<file path="src/rtl/flag_branch_unit_if.sv">
// Bus bundle between the fetch/ALU side and the flag/branch unit.
// The master drives ALU flags and branch requests; the slave returns pc and control pulses.
interface flag_branch_unit_if;
  logic        alu_valid;
  logic        alu_zero;
  logic        alu_sign;
  logic        alu_carry;
  logic        alu_carry_we;
  logic        pc_en;
  logic        br_valid;
  logic        br_ready;
  logic [2:0]  br_op;
  logic [31:0] br_target;
  logic [31:0] br_pc;
  logic [31:0] pc;
  logic        stall;
  logic        flush;
  logic        link_we;
  logic [31:0] link_data;
  logic [2:0]  flags;
  logic        misalign_err;

  modport master (
    output alu_valid, alu_zero, alu_sign, alu_carry, alu_carry_we,
    output pc_en, br_valid, br_op, br_target, br_pc,
    input  br_ready, pc, stall, flush, link_we, link_data, flags, misalign_err
  );

  modport slave (
    input  alu_valid, alu_zero, alu_sign, alu_carry, alu_carry_we,
    input  pc_en, br_valid, br_op, br_target, br_pc,
    output br_ready, pc, stall, flush, link_we, link_data, flags, misalign_err
  );
endinterface

</file>
<file path="src/rtl/flag_branch_unit.sv">
// Flag register plus fetch PC and conditional branch resolution.
// A branch takes RUN -> RESOLVE -> FLUSH (if taken and aligned) -> RUN.
module flag_branch_unit #(
  parameter logic [31:0] RESET_PC = 32'h0000_0000
) (
  input logic               clk,
  input logic               rst,
  flag_branch_unit_if.slave bus
);

  typedef enum logic [1:0] {
    RUN     = 2'd0,
    RESOLVE = 2'd1,
    FLUSH   = 2'd2
  } stateT;

  localparam logic [2:0] OP_B    = 3'd0;
  localparam logic [2:0] OP_BR   = 3'd1;
  localparam logic [2:0] OP_BLTZ = 3'd2;
  localparam logic [2:0] OP_BZ   = 3'd3;
  localparam logic [2:0] OP_BNZ  = 3'd4;
  localparam logic [2:0] OP_BL   = 3'd5;
  localparam logic [2:0] OP_BCY  = 3'd6;
  localparam logic [2:0] OP_BNCY = 3'd7;

  stateT       state;
  stateT       nextState;
  logic [2:0]  opQ;
  logic [31:0] targetQ;
  logic [31:0] brPcQ;
  logic [31:0] pcQ;
  logic [2:0]  flagsQ;
  logic        misalignQ;
  logic        handshake;
  logic        taken;
  logic        aligned;
  logic        redirect;
  logic        linkWe;

  assign handshake = bus.br_valid && (state == RUN);
  assign aligned   = (targetQ[1:0] == 2'b00);
  assign redirect  = (state == RESOLVE) && taken && aligned;

  // Condition is judged on the registered flags {carry, sign, zero}.
  always_comb begin
    taken = 1'b0;
    case (opQ)
      OP_B, OP_BR, OP_BL: taken = 1'b1;
      OP_BLTZ:            taken = flagsQ[1];
      OP_BZ:              taken = flagsQ[0];
      OP_BNZ:             taken = !flagsQ[0];
      OP_BCY:             taken = flagsQ[2];
      OP_BNCY:            taken = !flagsQ[2];
      default:            taken = 1'b0;
    endcase
  end

  always_ff @(posedge clk) begin
    if (rst) state <= RUN;
    else     state <= nextState;
  end

  always_comb begin
    nextState = state;
    case (state)
      RUN:     if (handshake) nextState = RESOLVE;
      RESOLVE: nextState = (taken && aligned) ? FLUSH : RUN;
      FLUSH:   nextState = RUN;
      default: nextState = RUN;
    endcase
  end

  // Link write is masked by rst so a reset mid-RESOLVE never commits the return address.
  always_comb begin
    bus.br_ready = (state == RUN);
    bus.stall    = (state != RUN);
    bus.flush    = (state == FLUSH);
    linkWe       = (state == RESOLVE) && (opQ == OP_BL) && aligned && !rst;
    bus.link_we  = linkWe;
    bus.link_data = linkWe ? (brPcQ + 32'd4) : 32'h0000_0000;
  end

  always_ff @(posedge clk) begin
    if (rst) begin
      opQ     <= OP_B;
      targetQ <= 32'h0000_0000;
      brPcQ   <= 32'h0000_0000;
    end else if (handshake) begin
      opQ     <= bus.br_op;
      targetQ <= bus.br_target;
      brPcQ   <= bus.br_pc;
    end
  end

  // Flags follow the ALU in every state; carry only on ops that produce one.
  always_ff @(posedge clk) begin
    if (rst) begin
      flagsQ <= 3'b000;
    end else if (bus.alu_valid) begin
      flagsQ[0] <= bus.alu_zero;
      flagsQ[1] <= bus.alu_sign;
      if (bus.alu_carry_we) flagsQ[2] <= bus.alu_carry;
    end
  end

  always_ff @(posedge clk) begin
    if (rst) begin
      pcQ       <= RESET_PC;
      misalignQ <= 1'b0;
    end else begin
      if ((state == RUN) && bus.pc_en) pcQ <= pcQ + 32'd4;
      else if (redirect)               pcQ <= targetQ;
      if ((state == RESOLVE) && taken && !aligned) misalignQ <= 1'b1;
    end
  end

  assign bus.pc           = pcQ;
  assign bus.flags        = flagsQ;
  assign bus.misalign_err = misalignQ;

endmodule
</file>
<file path="src/flat_wrapper.sv">
// flat-port wrapper written by rule: the top's interface ports become plain ports
module flag_branch_unit_flat 
#(
  parameter logic [31:0] RESET_PC = 32'h0000_0000
)
  (clk, rst, bus_alu_valid, bus_alu_zero, bus_alu_sign, bus_alu_carry, bus_alu_carry_we, bus_pc_en, bus_br_valid, bus_br_op, bus_br_target, bus_br_pc, bus_br_ready, bus_pc, bus_stall, bus_flush, bus_link_we, bus_link_data, bus_flags, bus_misalign_err);
  flag_branch_unit_if bus_i ();
  input logic clk;
  input logic rst;
  input wire logic [$bits(bus_i.alu_valid)-1:0] bus_alu_valid;
  input wire logic [$bits(bus_i.alu_zero)-1:0] bus_alu_zero;
  input wire logic [$bits(bus_i.alu_sign)-1:0] bus_alu_sign;
  input wire logic [$bits(bus_i.alu_carry)-1:0] bus_alu_carry;
  input wire logic [$bits(bus_i.alu_carry_we)-1:0] bus_alu_carry_we;
  input wire logic [$bits(bus_i.pc_en)-1:0] bus_pc_en;
  input wire logic [$bits(bus_i.br_valid)-1:0] bus_br_valid;
  input wire logic [$bits(bus_i.br_op)-1:0] bus_br_op;
  input wire logic [$bits(bus_i.br_target)-1:0] bus_br_target;
  input wire logic [$bits(bus_i.br_pc)-1:0] bus_br_pc;
  output wire logic [$bits(bus_i.br_ready)-1:0] bus_br_ready;
  output wire logic [$bits(bus_i.pc)-1:0] bus_pc;
  output wire logic [$bits(bus_i.stall)-1:0] bus_stall;
  output wire logic [$bits(bus_i.flush)-1:0] bus_flush;
  output wire logic [$bits(bus_i.link_we)-1:0] bus_link_we;
  output wire logic [$bits(bus_i.link_data)-1:0] bus_link_data;
  output wire logic [$bits(bus_i.flags)-1:0] bus_flags;
  output wire logic [$bits(bus_i.misalign_err)-1:0] bus_misalign_err;
  assign bus_i.alu_valid = bus_alu_valid;
  assign bus_i.alu_zero = bus_alu_zero;
  assign bus_i.alu_sign = bus_alu_sign;
  assign bus_i.alu_carry = bus_alu_carry;
  assign bus_i.alu_carry_we = bus_alu_carry_we;
  assign bus_i.pc_en = bus_pc_en;
  assign bus_i.br_valid = bus_br_valid;
  assign bus_i.br_op = bus_br_op;
  assign bus_i.br_target = bus_br_target;
  assign bus_i.br_pc = bus_br_pc;
  assign bus_br_ready = bus_i.br_ready;
  assign bus_pc = bus_i.pc;
  assign bus_stall = bus_i.stall;
  assign bus_flush = bus_i.flush;
  assign bus_link_we = bus_i.link_we;
  assign bus_link_data = bus_i.link_data;
  assign bus_flags = bus_i.flags;
  assign bus_misalign_err = bus_i.misalign_err;
  flag_branch_unit #(.RESET_PC(RESET_PC)) u_core (.clk(clk), .rst(rst), .bus(bus_i));
endmodule
</file>
<file path="config.mk">
export PLATFORM = ihp-sg13g2
export DESIGN_NAME = flag_branch_unit_flat
export DESIGN_NICKNAME = d
export VERILOG_FILES = /design/src/rtl/flag_branch_unit_if.sv /design/src/rtl/flag_branch_unit.sv /design/src/flat_wrapper.sv
export SDC_FILE = /design/constraint.sdc
export NUM_CORES = 1
export LEC_CHECK = 0
export ABC_AREA = 0
export BUFFER_PORTS_ARGS = -buffer_cell sg13g2_buf_2
export CORE_UTILIZATION = 59
export CTS_CLUSTER_DIAMETER = 150
export DETAILED_ROUTE_END_ITERATION = 7
export PLACE_DENSITY_LB_ADDON = 0.12
export SLEW_MARGIN = 0
export SYNTH_ARGS = -nofsm -noshare
export SYNTH_HDL_FRONTEND = slang
export SYNTH_SLANG_ARGS = --single-unit
</file>
<file path="constraint.sdc">
create_clock -name clk -period 3.87 [get_ports clk]
set_input_delay 0.387 -clock clk [delete_from_list [all_inputs] [get_ports clk]]
set_output_delay 0.387 -clock clk [all_outputs]
set_load 0.02 [all_outputs]
</file>
== Word-level counts from Yosys, hierarchy flattened ==
Index checks and enable logic that the tools add are counted.

* Register bits: 105
* Output and inout bits: 72
* Logic and storage cells: 47

* Add/sub/neg operators: 2
* Eq/ne operators: 10
* Muxes and demuxes: 7
* Reduce and logical (&&, ||, !) cells: 20

{| class="wikitable"
|+ Operator list
! operator !! count
|-
| $mux 32 || 3
|-
| $add 32x3->32 const B || 2
|-
| $eq 3x3->1 const B || 4
|-
| $logic_and 1x1->1 || 9
|-
| $eq 3x2->1 const B || 2
|-
| $pmux 1 s6 || 1
|-
| $logic_not 1->1 || 4
|-
| $logic_not 2->1 || 2
|-
| $mux 2 || 2
|-
| $pmux 2 s2 || 1
|-
| $reduce_bool 2->1 || 2
|-
| $eq 3x1->1 const B || 1
|-
| $logic_not 3->1 || 1
|-
| $reduce_or 3->1 || 1
|-
| $eq 2x1->1 const B || 1
|-
| $eq 2x2->1 const B || 1
|-
| $ne 2x1->1 const B || 1
|-
| $reduce_and 2->1 || 1
|}

== Depth between registers and ports, before layout ==
Gate-level depths: netlist of the first run.

* Word-level depth: 7
* Mapped depth: 10

== Worst setup path before layout of the first run ==
OpenSTA, ideal clock, no wires.

* Path kind: flip-flop to output port
* Start: reg u_core.brPcQ[2]
* End: out bus_link_data[27]
* Arrival: 1.342 ns
* Setup slack: 2.141 ns
* Stages on the path, launching flop included: 11
* Cells stage by stage: dfrbpq_1 -> buf_8 -> and4_1 -> buf_2 -> and3_2 -> buf_8 -> and4_1 -> buf_4 -> nand4_1 -> xor2_1 -> nor2_1

* Longest elaborated chain between the ends: 2

{| class="wikitable"
|+ Ends and longest elaborated chain
! what !! line !! RTL
|-
| start, declared || flag_branch_unit.sv:30 || <nowiki>logic [31:0] brPcQ;</nowiki>
|-
| start signal, assigned || flag_branch_unit.sv:91 || <nowiki>brPcQ <= bus.br_pc;</nowiki>
|-
| $add 32x3->32 || flag_branch_unit.sv:80 || <nowiki>bus.link_data = linkWe ? (brPcQ + 32'd4) : 32'h0000_0000;</nowiki>
|-
| $mux 32 || flag_branch_unit.sv:80 ||
|-
| end, declared || flat_wrapper.sv:25 || <nowiki>output wire logic [$bits(bus_i.link_data)-1:0] bus_link_data;</nowiki>
|}

Every way passes these cells.

== Worst setup path in the final report of the first run ==
Same ends and word-level chain as after synthesis.

==> Implementation_results.wiki, run 1 <==
{| class="wikitable"
! Metric !! Value
|-
| Placement row count || 34
|-
| Global-route total usage across every layer || 10.1%
|-
| Post-Route Hold Slack || 225 ps
|-
| Final HPWL DP || 16.7 mm
|-
| Quantity of I/O buffers inserted on ports || approximately 150
|-
| Most prevalent standard cell on the critical path || and4_1
|-
| Setup Fix Bufs, Post-CTS || 0
|-
| DIE HEIGHT || 166 um
|-
| Largest fanout on the critical path || 8
|-
| Core box area || 16,800 um^2
|-
| Setup repair after global routing missed its margin || false
|-
| Cell type group with the largest total delay on the critical path || simple AND/OR/NAND/NOR gates
|-
| Cts bufs inserted || 17
|-
| Die W || ~170 um
|-
| Least-Margin Pin Slew || ~380 ps
|-
| Cell with the largest stage delay on the worst path || and4_1
|-
| Post-DR wirelength/cell || 21.8 um
|-
| Final weighted congestion of routability-driven global placement || 0.544
|-
| Vias per std cell || 5.38
|-
| First-pass GRT wire length || 33.3 mm
|-
| DR WL Metal3 || 8.27 mm
|-
| Metal4 WL post-DR || 462 um
|-
| Share of layout cells above drive strength 1 || around a fifth
|-
| Detailed-routing iteration count for the pre-antenna-repair pass || 4
|-
| Most frequently used flop master after synthesis || dfrbpq_1
|-
| End-of-flow core utilization || 74.7%
|-
| Total of flip-flops plus latches after synthesis || 105
|-
| Final worst path period share || 56.9%
|-
| Peak supply drop || 4.89 mV
|-
| Pins over their fanout limit || 1
|-
| Placed cells || 910
|-
| Crit path largest cell delay || 290 ps
|-
| FMAX || 0.455 GHz
|-
| Post-synthesis cell count || 661
|-
| Path category of the worst min-delay check || in -> reg
|-
| Number of top-level pins || 148
|-
| Slew HR || 84.8%
|-
| Mapped Area || 10,200 um^2
|-
| Synth cell types || 33
|-
| Number of global-route vias before repair || 5,196
|-
| Areal power density over the cells || 184 nW/um^2
|-
| Via count || 5,027
|-
| Number of buffers and inverters on the critical path || 1
|-
| Antenna violations before repair || 0
|-
| CP Capture Type || primary output
|-
| Final clock skew || 4.44 ps
|-
| Number of non-filler instances in the completed layout || 934
|-
| Tap Cells || 0
|-
| Sequential area share after synthesis || 50.5%
|-
| Beginning of the worst hold path || bus_br_target[8]
|-
| Beginning of the critical path || u_core.brPcQ[2]
|-
| Mean cell area of the mapped netlist || ~15 um^2
|-
| Metal2 routed wirelength after detailed routing || approximately 12 mm
|-
| Number of antenna-violating nets in the routed design || 0
|-
| Required time at the endpoint of the critical path || 3480 ps
|-
| Max-cap check violation count || 0
|-
| CTS sink cnt || 105
|-
| Hold bufs inserted after CTS || 0
|-
| Area grow syn2layout || 23.7%
|-
| Total congestion overflow || 0
|-
| DRC Markers || 0
|-
| Initial core utilization || 60.4%
|-
| Data arrival time of the worst path || 1810 ps
|-
| Worst-case clock buffer depth || 2
|-
| Crit start category || register
|-
| Endpoints failing setup || 0
|-
| Worst setup path class || reg -> out
|-
| Post-CTS sizing || 0
|-
| Sum of routed wire length over all layers || 20.4 mm
|-
| Yosys synthesis warning count || 1
|-
| Die Footprint || 27,700 um^2
|-
| Number of max-slew violations in the final report || 0
|-
| Largest net degree at the start of global routing || 17
|-
| Setup Total Neg Slack || 0 ps
|-
| Final hold vios || 0
|-
| CTS clock-pin slew for the worst setup and hold paths || 40 ps
|-
| Final-stage net count || 1,005
|-
| Failing checks || max-fanout violations
|-
| Diode insertion count for antenna repair || 0
|-
| Reg-to-reg startpoint || u_core.opQ[0]
|-
| Sequence of cells on the critical path || and4_1, and3_2, and4_1, nand4_1, xor2_1, nor2_1, buf_2
|-
| Status || finished with violations
|-
| Final critical-path required period || 2200 ps
|-
| FILL cells || 782
|-
| TritonCTS clock tree || built
|-
| Number of violations reported at the end of detailed-routing iteration 0 || about 240
|-
| Total number of H-tree levels || 4
|-
| Insertion delay of the later-clocked pin in the worst-skew pair || 330 ps
|-
| Clk Tree Root Cell || buf_4
|-
| Cell leakage power || 330 nW
|}
==> through the flow <==
step           setup slack, ps  power, mW  instance area (um^2)
3_5_place_dp              2010       1.75                 12200
2_1_floorplan             2140       1.68                 10900
3_3_place_gp              2080       1.74                 12200
5_1_grt                   1530       2.39                 12600
4_1_cts                   1650       2.33                 12600
6_report                  1670       2.31                 12600
==> synth_stat cells (6+ instances only) <==
cell	instances	area (um^2)
dfrbpq_1	105	5140
and2_1	14	127
nand3_1	21	191
a22oi_1	10	108
inv_1	15	81.6
buf_1	35	254
a21oi_1	93	844
nor2_1	58	421
xnor2_1	13	189
and4_1	6	87.1
nor3_1	12	109
buf_2	9	81.6
nand2_1	178	1290
xor2_1	19	276
nor4_1	7	76.2
nand4_1	11	120
mux2_1	9	163
==> kinds of logic (layout without fill, tap and decap cells) <==
family / Yosys count / after routing / share of synthesized area, %
buffers and inverters: 65 / 234 / 5.31
and+or+nand+nor: 333 / 333 / 27.0
xor gates and xnor gates: 32 / 32 / 4.56
DFF: 105 / 105 / 50.5
other: 1 / 105 / 0.0713
AOI/OAI and AO/OA: 116 / 116 / 10.9
muxes: 9 / 9 / 1.60
==> registers in the layout, summed over array words and instances (netlist names) <==
name and count:
u_core.state 2, u_core.targetQ 32, u_core.bus.pc 32, u_core.bus.misalign_err 1, u_core.opQ 3, u_core.bus.flags 3, u_core.brPcQ 32
==> worst min-delay path, stage by stage <==
cell     delay (ps)
buf_2            60
nand2_1          30
a21oi_1          50
==> final timing paths <==
path                       end  slack, ps  cells past startpoint
max reg2reg  u_core.bus.pc[22]       2160                      8
min reg2reg   u_core.bus.pc[1]        270                      1
max          bus_link_data[27]       1670                      7
min          u_core.targetQ[8]        220                      3
==> layout make-up <==
cell class                 count  area [um^2]  share of cell area (%)
sequential                   105         5140                    40.9
timing repair buffer         195         1680                    13.4
multi-input combinational    490         4490                    35.6
tie                          105          762                    6.05
clock buffer                  17          392                    3.11
clock inverter                 7         38.1                   0.303
inverter                      15         81.6                   0.649
==> report_power, final <==
group / switching [mW] / total, mW / internal [mW]
Clock: 0.258 / 0.575 / 0.317
Sequential: 0.0302 / 1.56 / 1.53
Combinational: 0.106 / 0.175 / 0.0690
Total: 0.394 / 2.31 / 1.92
==> cell usage in the layout, fill, tap and decap left out, drive strengths merged, types with 14 or more instances in the layout <==
cell / instances
a21oi: 96
tiehi: 105
inv: 22
nand2: 179
dfrbpq: 105
nand3: 21
and2: 14
nor2: 58
buf: 212
xor2: 19
==> layer usage <==
layer	part of all wire, %	track usage [%]	vias to the layer above
Metal5	0	0	-
Metal4	2.3	0.131	0
Metal3	41	14.5	84
Metal1	-	-	2727
Metal2	57	27.5	2216
(Power assumes the default switching activity.)
==> inputs of run 2 (changes only) <==
--- a/config.mk
+++ b/config.mk
@@ -7,7 +7,7 @@
 export LEC_CHECK = 0
 export ABC_AREA = 0
 export BUFFER_PORTS_ARGS = -buffer_cell sg13g2_buf_2
-export CORE_UTILIZATION = 59
+export CORE_UTILIZATION = 49
 export CTS_CLUSTER_DIAMETER = 150
 export DETAILED_ROUTE_END_ITERATION = 7
 export PLACE_DENSITY_LB_ADDON = 0.12
==> constraint.sdc (replaced) <==
create_clock -name clk -period 1.8 [get_ports clk]
set_input_delay 0.18 -clock clk [delete_from_list [all_inputs] [get_ports clk]]
set_output_delay 0.18 -clock clk [all_outputs]
set_load 0.02 [all_outputs]
==> Implementation_results.wiki, run 2 (synthesis gave the netlist of run 1 again) <==
{| class="wikitable"
! Metric !! Value
|-
| Status || finished with violations
|-
| Failing checks || max-fanout violations
|-
| Total number of H-tree levels || 4 (unchanged)
|-
| Leading cell type in the layout, fill and taps excluded || nand2_1
|-
| Placed cells || 916 (+0.66%)
|-
| Placement row count || 37 (+8.8%)
|-
| Post-DR wirelength/cell || 21.9 um (+0.35%)
|-
| Slew HR || 85.1% (+0.29 points)
|-
| CP Capture Type || primary output
|-
| Final weighted congestion of routability-driven global placement || 0.533 (-2.1%)
|-
| Worst setup path class || reg -> out
|-
| Global-route total usage across every layer || 8.86% (-1.3 points)
|-
| FILL cells || 1,053 (+35%)
|-
| Metal4 WL post-DR || 477 um (+3.2%)
|-
| Most frequent cells in the layout || 175 x nand2_1, 150 x buf_2, 105 x tiehi, 96 x dfrbpq_1, 93 x a21oi_1
|-
| End-of-flow core utilization || 66.3% (-8.5 points)
|-
| Area grow syn2layout || 30.7%
|-
| Final worst path period share || 97.0%
|-
| DIE HEIGHT || 179 um (+7.7%)
|-
| Number of top-level pins || 148 (unchanged)
|-
| Vias per std cell || 5.30 (-1.6%)
|-
| Pre-CTS WS || 170 ps (-1840 ps)
|-
| Path category of the worst min-delay check || in -> reg
|-
| Least-Margin Pin Slew || 373 ps (-7.23 ps)
|-
| Metal2 routed wirelength after detailed routing || 11.9 mm (+2.2%)
|-
| Endpoints failing setup || 0 (unchanged)
|-
| Pins over their fanout limit || 1 (unchanged)
|-
| DR WL Metal3 || 8.90 mm (+7.6%)
|-
| Final clock skew || 5.06 ps (+0.621 ps)
|-
| First-pass GRT wire length || 32.9 mm (-1.2%)
|-
| Quantity of I/O buffers inserted on ports || 147 (unchanged)
|-
| Required time at the endpoint of the critical path || 1620 ps (-1860 ps)
|-
| Insertion delay of the later-clocked pin in the worst-skew pair || 290 ps (-40 ps)
|-
| Number of violations reported at the end of detailed-routing iteration 0 || 315 (+31%)
|-
| Detailed-routing iteration count for the pre-antenna-repair pass || 4 (unchanged)
|-
| Cts bufs inserted || 17 (unchanged)
|-
| Cell leakage power || 490 nW (+48%)
|-
| Final critical-path required period || between 1500 and 2000 ps
|-
| Number of antenna-violating nets in the routed design || 0 (unchanged)
|-
| Die W || 179 um (+7.7%)
|-
| PnR worst setup slack || 54.7 ps (-1620 ps)
|-
| FMAX || approximately 0.57 GHz
|-
| Sum of routed wire length over all layers || 21.3 mm (+4.4%)
|-
| Final HPWL DP || 16.9 mm (+1.3%)
|-
| Largest net degree at the start of global routing || 17 (unchanged)
|-
| DRC Markers || 0 (unchanged)
|-
| Max-cap check violation count || 0 (unchanged)
|-
| Setup Total Neg Slack || 0 ps (unchanged)
|-
| Share of layout cells above drive strength 1 || 20.2% (+1.4 points)
|-
| Data arrival time of the worst path || 1570 ps (-240 ps)
|-
| Clk Tree Root Cell || buf_8
|-
| Number of non-filler instances in the completed layout || 972 (+4.1%)
|-
| Cells on worst reg2reg path || 7 (-1)
|-
| Tap Cells || 0 (unchanged)
|-
| Hold Path Depth || 3 (unchanged)
|-
| Antenna violations before repair || 0 (unchanged)
|-
| Final hold vios || 0 (unchanged)
|-
| Via count || 5,149 (+2.4%)
|-
| CTS sink cnt || 105 (unchanged)
|-
| Diode insertion count for antenna repair || 0 (unchanged)
|-
| CTS clock-pin slew for the worst setup and hold paths || 30 ps (about the same)
|-
| Hold bufs inserted after CTS || 0 (unchanged)
|-
| Setup repair after global routing missed its margin || true
|-
| Total congestion overflow || 0 (unchanged)
|-
| Core box area || 20,100 um^2 (+19%)
|-
| Areal power density over the cells || 433 nW/um^2 (+140%)
|-
| Worst-case clock buffer depth || 2 (unchanged)
|-
| Post-Route Hold Slack || 53.7 ps (-171 ps)
|-
| Crit start category || register
|-
| Largest fanout on the critical path || 7 (-1)
|-
| Peak supply drop || 7.72 mV (+58%)
|-
| Initial core utilization || 50.7% (-9.7 points)
|-
| Number of global-route vias before repair || 5,239 (+0.83%)
|-
| Number of max-slew violations in the final report || 0 (unchanged)
|-
| Die Footprint || 32,100 um^2 (+16%)
|-
| TritonCTS clock tree || built
|-
| Final-stage net count || 1,043 (+3.8%)
|}
## run 2: cell type report
class	instances	area, um^2	share of cell area [%]
Inverter	15	81.6	0.614
Clock buffer	17	749	5.63
Sequential cell	105	5160	38.8
Tie cell	105	762	5.73
Multi-Input combinational cell	490	4510	33.9
Clock inverter	7	38.1	0.286
Timing Repair Buffer	233	2000	15.1
## run 2: worst paths after layout
check	from	endpoint	slack (ps)
max reg2reg	u_core.opQ[0]	u_core.bus.pc[4]	260
min reg2reg	u_core.bus.pc[1]	u_core.bus.pc[1]	270
min	bus_br_target[8]	u_core.targetQ[8]	50
max	u_core.brPcQ[5]	bus_link_data[31]	50
## run 2: layer usage
metal	track usage (%)	share of wire, %	vias up
Metal4	0	2.2	0
Metal5	0	0	-
Metal2	23.3	56	2269
Metal1	-	-	2793
Metal3	13.2	42	87
## run 2: power by group
| part | internal [mW] | switching, mW | total, mW |
|---|---|---|---|
| Sequential | 3.31 | 0.0627 | 3.37 |
| Clock | 1.34 | 0.661 | 2.00 |
| Combinational | 0.158 | 0.236 | 0.394 |
| Total | 4.81 | 0.960 | 5.77 |
## run 2: stage by stage
stage	area (um^2)	power, mW
after CTS	13000	5.79
after detailed placement	12200	3.77
after global placement	12200	3.76
final	13300	5.77
after global routing	13300	5.95
after floorplan	10900	3.61
## run 2: what timing repair did
action	4_1_cts	5_1_grt
setup buffers	2	30
pin swaps	2	9
gates resized for setup	3	14
endpoints found under the setup margin	8	11
gates cloned	0	0
## run 2: worst max-delay path, stage by stage, from the launching register on
cell and delay [ps]:
dfrbpq_2 190, and4_2 200, and3_2 180, and4_2 260, nand4_1 150, xnor2_1 90
and2_1 120, buf_8 80
==> inputs of run 3 (changes only) <==
--- a/config.mk
+++ b/config.mk
@@ -7,6 +7,7 @@
 export LEC_CHECK = 0
 export ABC_AREA = 0
 export BUFFER_PORTS_ARGS = -buffer_cell sg13g2_buf_2
+export CORE_MARGIN = 20
 export CORE_UTILIZATION = 49
 export CTS_CLUSTER_DIAMETER = 150
 export DETAILED_ROUTE_END_ITERATION = 7
==> Implementation_results.wiki, run 3 (synthesis gave the netlist of run 1 again) <==
{| class="wikitable"
! Metric !! Value
|-
| Status || finished with violations
|-
| Failing checks || max-fanout violations
|-
| Final hold vios || 0 (unchanged)
|-
| First-pass GRT wire length || 34.2 mm (+3.9%)
|-
| Least-Margin Pin Slew || 393 ps (+20.4 ps)
|-
| Total power of the final layout || 5.76 mW (-0.13%)
|-
| Antenna violations before repair || 0 (unchanged)
|-
| Areal power density over the cells || 438 nW/um^2 (+1.1%)
|-
| Required time at the endpoint of the critical path || 1620 ps (about the same)
|-
| Beginning of the critical path || u_core.brPcQ[5]
|-
| Most prevalent standard cell on the critical path || and4_2
|-
| Cell type group with the largest total delay on the critical path || simple AND/OR/NAND/NOR gates
|-
| Quantity of I/O buffers inserted on ports || 147 (unchanged)
|-
| Fraction of power spent switching nets || 16.6% (about the same)
|-
| Internal power consumption || 4.80 mW (-0.11%)
|-
| Core box area || 20,100 um^2 (unchanged)
|-
| Area grow syn2layout || 29.1%
|-
| Pins over their fanout limit || 1 (unchanged)
|-
| CTS clock-pin slew for the worst setup and hold paths || 30 ps (about the same)
|-
| Clk Tree Root Cell || buf_8
|-
| Final-stage net count || 1,025 (-1.7%)
|-
| Die Footprint || 33,900 um^2 (+5.7%)
|-
| Hold bufs inserted after CTS || 0 (unchanged)
|-
| Final weighted congestion of routability-driven global placement || 0.545 (+2.4%)
|-
| Largest net degree at the start of global routing || 17 (unchanged)
|-
| Cts bufs inserted || 17 (unchanged)
|-
| Initial core utilization || 50.7% (unchanged)
|-
| Largest fanout on the critical path || 7 (unchanged)
|-
| Number of violations reported at the end of detailed-routing iteration 0 || 244 (-23%)
|-
| Setup Total Neg Slack || 0 ps (unchanged)
|-
| DIE HEIGHT || 184 um (+2.8%)
|-
| Via count || 5,048 (-2.0%)
|-
| Sequence of cells on the critical path || and4_2, and3_2, and4_2, nand4_1, xor2_1, nor2_1, buf_2
|-
| Total number of H-tree levels || 4 (unchanged)
|-
| Vias per std cell || 5.29 (-0.11%)
|-
| Number of antenna-violating nets in the routed design || 0 (unchanged)
|-
| Number of top-level pins || 148 (unchanged)
|-
| Share of layout cells above drive strength 1 || 19.9% (-0.25 points)
|-
| Peak supply drop || 9.52 mV (+23%)
|-
| Final critical-path required period || 1730 ps (-12.0 ps)
|-
| Slew HR || 84.3% (-0.81 points)
|-
| Most frequent cells in the layout || 177 x nand2_1, 149 x buf_2, 105 x tiehi, 97 x dfrbpq_1, 93 x a21oi_1
|-
| Path category of the worst min-delay check || in -> reg
|-
| TritonCTS clock tree || built
|-
| Crit path largest cell delay || 250 ps (about the same)
|-
| Leading cell type in the layout, fill and taps excluded || nand2_1
|-
| Share of total power in sequential cells || 58.5% (about the same)
|-
| Sum of routed wire length over all layers || 21.6 mm (+1.5%)
|-
| Reg-to-reg startpoint || u_core.bus.pc[4]
|-
| Number of non-filler instances in the completed layout || 954 (-1.9%)
|-
| Post-DR wirelength/cell || 22.6 um (+3.4%)
|-
| Number of buffers and inverters on the critical path || 1 (unchanged)
|-
| Final clock skew || 5.55 ps (+0.490 ps)
|-
| Global-route total usage across every layer || 8.67% (-0.20 points)
|-
| Total congestion overflow || 0 (unchanged)
|-
| Share of power burned in combinational logic || 6.7% (about the same)
|-
| CP Capture Type || primary output
|-
| Placement row count || 37 (unchanged)
|-
| Clock network fraction of total power || 34.8% (about the same)
|-
| Cell with the largest stage delay on the worst path || and4_2
|-
| Worst-case clock buffer depth || 2 (unchanged)
|-
| Endpoints failing setup || 0 (unchanged)
|-
| Cell leakage power || 492 nW (+0.32%)
|-
| Insertion delay of the later-clocked pin in the worst-skew pair || 290 ps (about the same)
|-
| Tap Cells || 0 (unchanged)
|-
| Data arrival time of the worst path || 1550 ps (-20 ps)
|-
| DRC Markers || 0 (unchanged)
|-
| Max-cap check violation count || 0 (unchanged)
|-
| CTS sink cnt || 105 (unchanged)
|-
| Number of max-slew violations in the final report || 0 (unchanged)
|-
| FMAX || 0.577 GHz (+0.69%)
|-
| Final worst path period share || 96.3% (-0.67 points)
|-
| Number of global-route vias before repair || 5,282 (+0.82%)
|-
| R2R Setup Slk || 270 ps (about the same)
|-
| Placed cells || 919 (+0.33%)
|-
| Switch Pwr || 958 uW (-0.22%)
|-
| Die W || 184 um (+2.8%)
|-
| Final HPWL DP || 17.6 mm (+4.0%)
|-
| Diode insertion count for antenna repair || 0 (unchanged)
|-
| Setup repair after global routing missed its margin || true
|-
| Worst setup path class || reg -> out
|-
| Beginning of the worst hold path || rst
|-
| Crit start category || register
|-
| Detailed-routing iteration count for the pre-antenna-repair pass || 4 (unchanged)
|}
run 3: area by class of cell:
type | instances | area [um^2]
sequential | 105 | 5160
tie | 105 | 762
clock buffer | 17 | 749
timing repair buffer | 215 | 1850
fill | 1094 | 6930
inverter | 15 | 81.6
multi-input combinational | 490 | 4500
clock inverter | 7 | 38.1
run 3: repair_timing:
item                       4_1_cts  5_1_grt
setup endpoints to repair        9       11
setup buffers                    4        7
gates resized for setup          3       10
pin swaps                        2        9
run 3: per-stage QoR:
| step | worst slack, ps | hold slack, ps | cell area (um^2) | util [%] |
|---|---|---|---|---|
| finish | 66.7 | 42.2 | 13100 | 65.5 |
| global route | -42.6 | 31.1 | 13100 | 65.5 |
| CTS | 28.4 | 30.5 | 13100 | 65.0 |
| detailed placement | 159 | 268 | 12200 | 60.9 |
| global placement | 215 | 266 | 12200 | 60.9 |
| floorplan | 278 | 273 | 10900 | - |
run 3: power groups by stage:
stage	clock [mW]	sequential, mW	combinational, mW
finish	2.00	3.37	0.388
floorplan	0	3.39	0.226
detailed placement	0	3.39	0.381
global placement	0	3.39	0.374
global route	2.12	3.38	0.439
CTS	2.04	3.36	0.383
run 3: worst paths after layout:
path              cells after the start                      end
hold / removal                        2  u_core.bus.misalign_err
setup reg to reg                      6        u_core.bus.pc[31]
setup / recovery                      7        bus_link_data[27]
hold reg to reg                       1         u_core.bus.pc[1]
run 3: layer usage:
layer | track usage, % | vias to the layer above | wire, um
Metal2 | 22.5 | 2224 | 12100
Metal3 | 13.2 | 66 | 9160
Metal4 | 0 | 0 | 334
Metal1 | - | 2758 | -
Metal5 | 0 | - | 0
run 3: worst reg2reg max path: stages, from the launching register on:
cell and delay [ps]:
dfrbpq_1 240, nand4_1 180, nor4_2 340, and4_1 290
and3_2 190, a21o_2 120, a21oi_2 50
